==> config.mk <==
export PLATFORM = asap7
export DESIGN_NAME = bus_arbiter
export DESIGN_NICKNAME = d
export VERILOG_FILES = /design/src/rtl/fpgc_bus_pkg.sv /design/src/rtl/bus_arb_port.sv /design/src/rtl/bus_arbiter.sv
export SDC_FILE = /design/constraint.sdc
export NUM_CORES = 1
export LEC_CHECK = 0
export ABC_AREA = 1
export BUFFER_PORTS_ARGS = -buffer_cell BUFx4_ASAP7_75t_R
export CAP_MARGIN = 5
export CORE_AREA = 1 1 20.5 20.7
export CORNER = TC
export CTS_BUF_LIST = BUFx4_ASAP7_75t_R
export CTS_CLUSTER_DIAMETER = 15
export DETAILED_ROUTE_END_ITERATION = 8
export DIE_AREA = 0 0 21.5 21.7
export PLACE_DENSITY_LB_ADDON = 0.2
export SYNTH_ARGS = -nofsm -noshare
export SYNTH_HDL_FRONTEND = slang
export SYNTH_SLANG_ARGS = --single-unit
==> constraint.sdc <==
# times in ps, capacitances in fF
create_clock -name clk -period 375 [get_ports clk]
set_input_delay 18.75 -clock clk [delete_from_list [all_inputs] [get_ports clk]]
set_output_delay 18.75 -clock clk [all_outputs]
set_load 1 [all_outputs]
==> src/rtl/fpgc_bus_pkg.sv <==
// Shared types for the two-port memory-bus arbiter.
// Holds the FSM state enum, the timeout read value and port indices.
package fpgc_bus_pkg;

  typedef enum logic [1:0] {
    ST_IDLE,
    ST_ISSUE,
    ST_WAIT,
    ST_RESP
  } arb_state_e;

  localparam logic [31:0] TIMEOUT_DATA = 32'hDEADBEEF;

  localparam logic PORT_CPU = 1'b0;
  localparam logic PORT_DMA = 1'b1;

endpackage

==> src/rtl/bus_arb_port.sv <==
// Per-requester latch: captures a request, holds pending, keeps read data.
// Ports: addr/data/we/start from requester; clr/load from the FSM; latched outputs.
module bus_arb_port
  import fpgc_bus_pkg::*;
#(
  parameter int ADDR_W = 27,
  parameter int DATA_W = 32
) (
  input  logic              clk,
  input  logic              nreset,
  input  logic [ADDR_W-1:0] addr_i,
  input  logic [DATA_W-1:0] data_i,
  input  logic              we_i,
  input  logic              start_i,
  input  logic              clr_i,
  input  logic              load_i,
  input  logic [DATA_W-1:0] load_data_i,
  output logic              pending_o,
  output logic [ADDR_W-1:0] addr_o,
  output logic [DATA_W-1:0] data_o,
  output logic              we_o,
  output logic [DATA_W-1:0] q_o
);

  logic              accept;
  logic              pend_q, pend_d;
  logic [ADDR_W-1:0] addr_q;
  logic [DATA_W-1:0] data_q;
  logic              we_q;
  logic [DATA_W-1:0] q_q, q_d;

  // a start while pending (incl. the done cycle) is dropped
  assign accept = start_i && !pend_q;

  always_comb begin
    pend_d = pend_q;
    if (clr_i) begin
      pend_d = 1'b0;
    end else if (accept) begin
      pend_d = 1'b1;
    end
    q_d = load_i ? load_data_i : q_q;
  end

  always_ff @(posedge clk or negedge nreset) begin
    if (!nreset) begin
      pend_q <= 1'b0;
      addr_q <= '0;
      data_q <= '0;
      we_q   <= 1'b0;
      q_q    <= '0;
    end else begin
      pend_q <= pend_d;
      q_q    <= q_d;
      if (accept) begin
        addr_q <= addr_i;
        data_q <= data_i;
        we_q   <= we_i;
      end
    end
  end

  assign pending_o = pend_q;
  assign addr_o    = addr_q;
  assign data_o    = data_q;
  assign we_o      = we_q;
  assign q_o       = q_q;

endmodule

==> src/rtl/bus_arbiter.sv <==
// Two-port (CPU/DMA) arbiter onto a single MemoryUnit bus with timeout.
// Ports: s0_*/s1_* requesters, m_* memory bus, timeout_err pulse.
module bus_arbiter
  import fpgc_bus_pkg::*;
#(
  parameter int ADDR_W     = 27,
  parameter int DATA_W     = 32,
  parameter int FIXED_PRIO = 0,
  parameter int TIMEOUT    = 1023
) (
  input  logic              clk,
  input  logic              nreset,
  input  logic [ADDR_W-1:0] s0_addr,
  input  logic [DATA_W-1:0] s0_data,
  input  logic              s0_we,
  input  logic              s0_start,
  output logic [DATA_W-1:0] s0_q,
  output logic              s0_done,
  input  logic [ADDR_W-1:0] s1_addr,
  input  logic [DATA_W-1:0] s1_data,
  input  logic              s1_we,
  input  logic              s1_start,
  output logic [DATA_W-1:0] s1_q,
  output logic              s1_done,
  output logic [ADDR_W-1:0] m_addr,
  output logic [DATA_W-1:0] m_data,
  output logic              m_we,
  output logic              m_start,
  input  logic [DATA_W-1:0] m_q,
  input  logic              m_done,
  output logic              timeout_err
);

  localparam int CNT_W =
    (TIMEOUT > 1023) ? $clog2(TIMEOUT + 1) : 10;

  arb_state_e        state_q, state_d;
  logic              grant_q, grant_d;
  logic              last_q, last_d;
  logic [CNT_W-1:0]  cnt_q, cnt_d;
  logic              terr_q, terr_d;

  logic              pend0, pend1;
  logic [ADDR_W-1:0] addr0, addr1;
  logic [DATA_W-1:0] data0, data1;
  logic              we0, we1;
  logic              clr0, clr1;
  logic              ld0, ld1;
  logic [DATA_W-1:0] ld_data;
  logic              pick;

  bus_arb_port #(
    .ADDR_W(ADDR_W),
    .DATA_W(DATA_W)
  ) u_p0 (
    .clk        (clk),
    .nreset     (nreset),
    .addr_i     (s0_addr),
    .data_i     (s0_data),
    .we_i       (s0_we),
    .start_i    (s0_start),
    .clr_i      (clr0),
    .load_i     (ld0),
    .load_data_i(ld_data),
    .pending_o  (pend0),
    .addr_o     (addr0),
    .data_o     (data0),
    .we_o       (we0),
    .q_o        (s0_q)
  );

  bus_arb_port #(
    .ADDR_W(ADDR_W),
    .DATA_W(DATA_W)
  ) u_p1 (
    .clk        (clk),
    .nreset     (nreset),
    .addr_i     (s1_addr),
    .data_i     (s1_data),
    .we_i       (s1_we),
    .start_i    (s1_start),
    .clr_i      (clr1),
    .load_i     (ld1),
    .load_data_i(ld_data),
    .pending_o  (pend1),
    .addr_o     (addr1),
    .data_o     (data1),
    .we_o       (we1),
    .q_o        (s1_q)
  );

  // tie: fixed mode favours CPU, else the port not served last
  always_comb begin
    pick = PORT_CPU;
    unique case (1'b1)
      (pend0 && pend1):
        pick = (FIXED_PRIO != 0) ? PORT_CPU : ~last_q;
      (pend1 && !pend0):
        pick = PORT_DMA;
      default:
        pick = PORT_CPU;
    endcase
  end

  always_comb begin
    state_d = state_q;
    grant_d = grant_q;
    last_d  = last_q;
    cnt_d   = cnt_q;
    terr_d  = 1'b0;
    ld0     = 1'b0;
    ld1     = 1'b0;
    clr0    = 1'b0;
    clr1    = 1'b0;
    ld_data = m_q;
    unique case (state_q)
      ST_IDLE: begin
        if (pend0 || pend1) begin
          grant_d = pick;
          state_d = ST_ISSUE;
        end
      end
      ST_ISSUE: begin
        cnt_d   = '0;
        state_d = ST_WAIT;
      end
      ST_WAIT: begin
        if (m_done) begin
          ld0     = (grant_q == PORT_CPU);
          ld1     = (grant_q == PORT_DMA);
          state_d = ST_RESP;
        end else if (cnt_q == CNT_W'(TIMEOUT - 1)) begin
          // TIMEOUT-th wait cycle with no reply
          ld0     = (grant_q == PORT_CPU);
          ld1     = (grant_q == PORT_DMA);
          ld_data = DATA_W'(TIMEOUT_DATA);
          terr_d  = 1'b1;
          state_d = ST_RESP;
        end else begin
          cnt_d = cnt_q + 1'b1;
        end
      end
      ST_RESP: begin
        clr0    = (grant_q == PORT_CPU);
        clr1    = (grant_q == PORT_DMA);
        last_d  = grant_q;
        state_d = ST_IDLE;
      end
      default: state_d = ST_IDLE;
    endcase
  end

  always_ff @(posedge clk or negedge nreset) begin
    if (!nreset) begin
      state_q <= ST_IDLE;
      grant_q <= PORT_CPU;
      last_q  <= PORT_DMA;
      cnt_q   <= '0;
      terr_q  <= 1'b0;
    end else begin
      state_q <= state_d;
      grant_q <= grant_d;
      last_q  <= last_d;
      cnt_q   <= cnt_d;
      terr_q  <= terr_d;
    end
  end

  // granted latch is frozen while pending, so the bus is stable
  assign m_addr  = grant_q ? addr1 : addr0;
  assign m_data  = grant_q ? data1 : data0;
  assign m_we    = grant_q ? we1 : we0;
  assign m_start = (state_q == ST_ISSUE);

  assign s0_done = (state_q == ST_RESP) && (grant_q == PORT_CPU);
  assign s1_done = (state_q == ST_RESP) && (grant_q == PORT_DMA);

  assign timeout_err = terr_q;

endmodule

# Word level (Yosys, flattened, before mapping)
# Cells that the tools add are included.
dict set report classes {
  n_lt_le_gt_ge 0
  n_reduce_logical 16
  multipliers 0
  n_eq_ne 8
  shift 0
  bitwise_logic 2
  div_mod_pow 0
  muxes 29
  add_sub_neg 1
}
# cell n
set ops {}
lappend ops {{2-to-1 mux 32 bit} 4}
lappend ops {{2-to-1 mux 27 bit} 1}
lappend ops {{2-to-1 mux 10 bit} 2}
lappend ops {{case mux 10 bit (2 select lines)} 1}
lappend ops {{2-to-1 mux 1 bit} 16}
lappend ops {{adder 10 x 1 -> 10 bit (second input constant)} 1}
lappend ops {{== test 10 bit (second input constant)} 1}
lappend ops {{case mux 2 bit (4 select lines)} 1}
lappend ops {{logical AND 1 bit} 6}
lappend ops {{2-to-1 mux 2 bit} 3}
lappend ops {{inequality test 2 bit (second input constant)} 3}
lappend ops {{nonzero test 2 bit} 3}
lappend ops {{== test 2 bit (second input constant)} 2}
lappend ops {{AND reduction 2 bit} 2}
lappend ops {{inequality test 3 bit (second input constant)} 1}
lappend ops {{AND reduction 3 bit} 1}
lappend ops {{== test 2 x 1 -> 1 bit (second input constant)} 1}
lappend ops {{zero test 1 bit} 2}
lappend ops {{zero test 2 bit} 1}
lappend ops {{inverter 1 bit} 2}
lappend ops {{case mux 1 bit (2 select lines)} 1}
lappend ops {{logical OR 1 bit} 1}
dict set report totals {
  ram_bits 0
  ff_bits 201
  mem_bits_ro 0
  n_memories 0
  latch_bits 0
  in_bits 157
}

# Logic depth before layout (Yosys ltp)
dict set report logic_depth {
  ltp_word 4
  mapped_depth 10
  depth_no_buf 8
}

# Hierarchy
# From an unflattened synthesis, not the netlist that was laid out.
dict set report unflattened {
  hier_cells 1363
  hier_area_um2 198.215
}
# module area_each_um2 seq_area_each_um2 n_inst cells_each
set by_module_without_submodules {}
lappend by_module_without_submodules {bus_arb_port 83.398 35.254 2 528}
lappend by_module_without_submodules {bus_arbiter 31.420 5.686 1 307}

# Worst setup path before layout
# OpenSTA, ideal clock, no wires.
dict set report synth_timing {
  path_type {reg2reg}
  start {register state_q[1]}
  end {register cnt_q[1]}
  path_slack_ps 115.9
  setup_ps 27.9
  path_stages_with_launch 8
  t_arrival_ps 231.2
  required_ps 347.1
  cell_sequence {DFFASRHQNx1 INVx3 AND3x4 BUFx12f INVx8 AOI21x1 OAI21x1 OAI21x1}
}
dict set report synth_via {
  elab_chain_len 3
  elab_cells_between_ends 7
  classes_between {eq/ne: 4; mux: 1; reduce/logical: 2}
}
# item line_no
set synth_lines {}
lappend synth_lines {{start: declaration} bus_arbiter.sv:37} ;# arb_state_e state_q, state_d;
lappend synth_lines {{start signal: assignment} bus_arbiter.sv:161} ;# state_q <= state_d;
lappend synth_lines {{== test 2 bit or == test 2 x 1 -> 1 bit (tied branches)} bus_arbiter.sv:116} ;# unique case (state_q)
lappend synth_lines {{inequality test 2 bit (no line) or nonzero test 2 bit (tied branches)} n/a}
lappend synth_lines {{AND reduction 3 bit (no line)} n/a}
lappend synth_lines {{end signal: assignment} bus_arbiter.sv:164} ;# cnt_q <= cnt_d;
lappend synth_lines {{end: declaration} bus_arbiter.sv:40} ;# logic [CNT_W-1:0] cnt_q, cnt_d;
# Parallel ways exist; a longest one is shown, timed or not.
# A chain may end at the register's enable or synchronous reset.

# Final worst setup path
dict set report layout_timing {
  start {register grant_q}
  end {output port m_data[14]}
}
dict set report layout_via {
  elab_chain_len 1
}
# item line_no
set layout_lines {}
lappend layout_lines {{start: declaration} bus_arbiter.sv:38} ;# logic grant_q, grant_d;
lappend layout_lines {{start signal: assignment} bus_arbiter.sv:162} ;# grant_q <= grant_d;
lappend layout_lines {{2-to-1 mux 32 bit} bus_arbiter.sv:171} ;# assign m_data = grant_q ? data1 : data0;
lappend layout_lines {{end: declaration} bus_arbiter.sv:26} ;# output logic [DATA_W-1:0] m_data,
# Every way passes these cells.

==> results.yml <==
power_and_ir_drop:
  power.share.switching_pct: 36.3
  combPwrFrac_pct: 56.0
  power_report.internal_total_mw: 2.56
  share_seq_of_total_power_pct: 31.3
  power.density_nw_per_um2: 16900
  net-switching-power_mw: 1.46
  static-leakage-power_nw: 171
  power.clock.fraction_pct: 12.7
  power.ir.vdd_worst_mv: 6.26
clocking:
  clk-insertion-delay-late_ps: 94
  cts_max_path_buffers: 3
  clock-sinks: 201
  tritoncts: "done"
  clkSlewWorstSetupHoldPaths_ps: 17
  cts_made_buffers: 38
  maximum_level_of_the_cts_h_tree: 2
  cts-root-buf: "BUFx4_ASAP7_75t_R"
route:
  wire_per_inst_um: 1.86
  vias: 13400
  dr.first_iter.drc_count: 298
  route.final.wire_length_um: 4190
  drt-vias-per-instance: 5.99
  route.antenna.remaining_nets: 0
  remaining_drc_errors: 0
  drt_pass1_iterations: 4
placement:
  dpl.hpwl_um: 2360
  gp_congestion: 0.542
  placed_cell_area_um2: 185
  placement.io_buffers: 284
timing:
  layout_min_cycle_time_ps: 353
  achievable-frequency_mhz: 2830
  setup_tns_ps: 0
  finalMaxSlewViolations: 0
  setup-violations-final: 0
  worst_clock_skew_ps: 6.39
  hold_viol: 0
  rsz0062_at_grt: "no"
  worst_slew_pin_slew_ps: 191
  period_share_pct: 94.2
  timing.max_slew.rel_slack_pct: 40.4
logic_synthesis:
  synthesis.area_um2: 149
  synth.yosys.warnings: 1
  postSynthAreaPerCell_um2: 0.157
  netlist_instances: 950
  synth.ff_latch_count: 201
  synth-seq-area-share_pct: 51.1
  yosys.cell_types.count: 25
final_layout:
  area_growth_syn_to_layout_pct: 60.0
  final_cell_mix: "652 x BUFx2_ASAP7_75t_R, 338 x BUFx4_ASAP7_75t_R, 201 x DFFASRHQNx1_ASAP7_75t_R, 201 x TIEHIx1_ASAP7_75t_R, 150 x OAI21x1_ASAP7_75t_R"
  layout_commonest_cell: "BUFx2_ASAP7_75t_R"
  num-fill-cells: 1794
  stdcell_area_um2: 238
  fraction_of_layout_instances_using_a_drive_strength_above_1_pct: 52.7
  insertedDiodeCount: 0
  number_of_nets_in_the_layout: 2233
floorplan:
  floorplan.die.height_um: 21.7
  std_cell_rows: 72
  chipWidth_um: 21.5
  pin_count: 285
  core_area_um2: 378
  die_area_um2: 467
  floorplan.initialDensity_pct: 39.4
setup_path:
  slowest_delay_ps: 76
  rr_worst_depth: 9
  worst_path_dominant_cell_family: "buffers and inverters"
  startpoint_type: "flip-flop"
  setup.worst_path.end_class: "primary output"
  crit_path_depth: 4
  critPathMaxFanout: 61
  crit_chain: "BUFx5, AND2x2, AOI21x1, BUFx4"
  worstReg2RegStart: "cnt_q[0]"
  worst_setup_path_startpoint: "grant_q"
  data_required_time_at_the_worst_endpoint_ps: 356
  criticalPathCategory: "flip-flop to primary output"
  cp_data_arrival_time_ps: 335
  critPathBufInv: 2
  worst_path_max_delay_cell: "DFFASRHQNx1_ASAP7_75t_R"
global_routing:
  grt_pass1_wl_um: 5890
  grt_overflow: 0
  grt_util_all_layers_pct: 9.63
  grt_start_max_net_pins: 121
  number_of_global_route_vias_before_repair: 11500
outcome:
  result_of_the_run: "complete, no violations"
hold_path:
  min_from: "m_q[19]"
  worstHoldPathType: "primary input to flip-flop"
  hold_depth: 6
flow_run:
  max_cap_violations: 0
power groups by stage:
stage | Clock (mW) | Combinational [mW] | Sequential [mW]
after floorplan | 0 | 1.28 | 1.24
after global placement | 0 | 1.84 | 1.26
after detailed placement | 0 | 1.85 | 1.27
after CTS | 0.516 | 2.08 | 1.25
after global routing | 0.543 | 2.37 | 1.27
final | 0.510 | 2.25 | 1.26
logic make-up after synthesis:
logic type                synth area share (%)
AOI/OAI and AO/OA                         26.2
and+or+nand+nor                           13.6
DFF                                       51.1
buffers and inverters                     8.46
xor gates and xnor gates                 0.538
other                                   0.0294
state kept, by name, indices dropped and copies added (netlist names), 2 cells and up:
register,count
u_p0.data_o,32
u_p0.q_o,32
u_p1.data_o,32
u_p1.q_o,32
u_p0.addr_o,27
u_p1.addr_o,27
cnt_q,10
state_q,2
worst min-delay path, delay by kind of cell:
kind            cells  cell delay (ps)
compound gates      2               17
buf+inv             4               78
synthesized netlist by cell type:
| cell | count | area [um^2] |
|---|---|---|
| NAND2x2_ASAP7_75t_R | 4 | 0.583 |
| BUFx2_ASAP7_75t_R | 43 | 3.13 |
| BUFx3_ASAP7_75t_R | 2 | 0.175 |
| AOI21x1_ASAP7_75t_R | 90 | 10.5 |
| INVx4_ASAP7_75t_R | 3 | 0.262 |
| NAND3x1_ASAP7_75t_R | 3 | 0.481 |
| DFFASRHQNx1_ASAP7_75t_R | 201 | 76.2 |
| NOR2x1_ASAP7_75t_R | 133 | 11.6 |
| BUFx12f_ASAP7_75t_R | 17 | 4.46 |
| AND2x2_ASAP7_75t_R | 66 | 5.77 |
| INVx1_ASAP7_75t_R | 79 | 3.46 |
| OAI21x1_ASAP7_75t_R | 150 | 17.5 |
| INVx8_ASAP7_75t_R | 1 | 0.146 |
| AO21x1_ASAP7_75t_R | 126 | 11.0 |
| NAND2x1_ASAP7_75t_R | 10 | 0.875 |
| NOR2x2_ASAP7_75t_R | 3 | 0.437 |
| XOR2x2_ASAP7_75t_R | 5 | 0.802 |
| AND3x4_ASAP7_75t_R | 1 | 0.204 |
| INVx11_ASAP7_75t_R | 1 | 0.190 |
| INVx2_ASAP7_75t_R | 1 | 0.0583 |
| AND3x1_ASAP7_75t_R | 3 | 0.262 |
| BUFx6f_ASAP7_75t_R | 4 | 0.583 |
| TIEHIx1_ASAP7_75t_R | 1 | 0.0437 |
| OA21x2_ASAP7_75t_R | 1 | 0.102 |
| INVx3_ASAP7_75t_R | 2 | 0.146 |
final timing paths:
kind	to	slack (ps)
min reg2reg	cnt_q[7]	59
max reg2reg	u_p0.q_o[10]	40
max in group asynchronous	u_p1.data_o[20]	228
min	u_p0.q_o[19]	7
max	m_data[14]	22
min in group asynchronous	u_p1.q_o[28]	13
per-stage QoR:
| step | instances | power (mW) | utilization, % | worst slack, ps | hold WS [ps] |
|---|---|---|---|---|---|
| detailed placement | 1528 | 3.11 | 48.9 | 77.2 | 23.0 |
| floorplan | 1150 | 2.53 | - | 116 | -7.92 |
| global route | 2246 | 4.18 | 63.1 | 2.83 | 0.0501 |
| CTS | 1916 | 3.85 | 56.7 | 2.59 | -52.5 |
| global placement | 1528 | 3.10 | 48.9 | 80.4 | 23.2 |
| finish | 2246 | 4.02 | 63.1 | 21.7 | 6.78 |
layout make-up:
type / instances / area, um^2 / share of cell area (%)
inverters: 87 / 4.27 / 1.79
repair buffers: 952 / 78.6 / 33.0
flip-flops and latches: 201 / 76.2 / 32.0
tie cells: 201 / 8.79 / 3.69
well taps: 144 / 4.20 / 1.76
clock inverters: 11 / 0.642 / 0.269
multi-input cells: 595 / 60.2 / 25.2
clock buffers: 55 / 5.61 / 2.35
metal layers:
metal	track usage [%]	wire length, um
M7	0	0
M6	0	0
M5	3.30	172
M4	4.55	545
M3	18.3	2070
M2	21.5	1400
timing repair:
action | CTS | global route
hold buffers | 322 | 330
setup buffers | 0 | 0
setup endpoints to repair | 22 | 60
resized for setup | 1 | 3
endpoints found under the hold margin | 387 | 169
(Power assumes the default switching activity.)
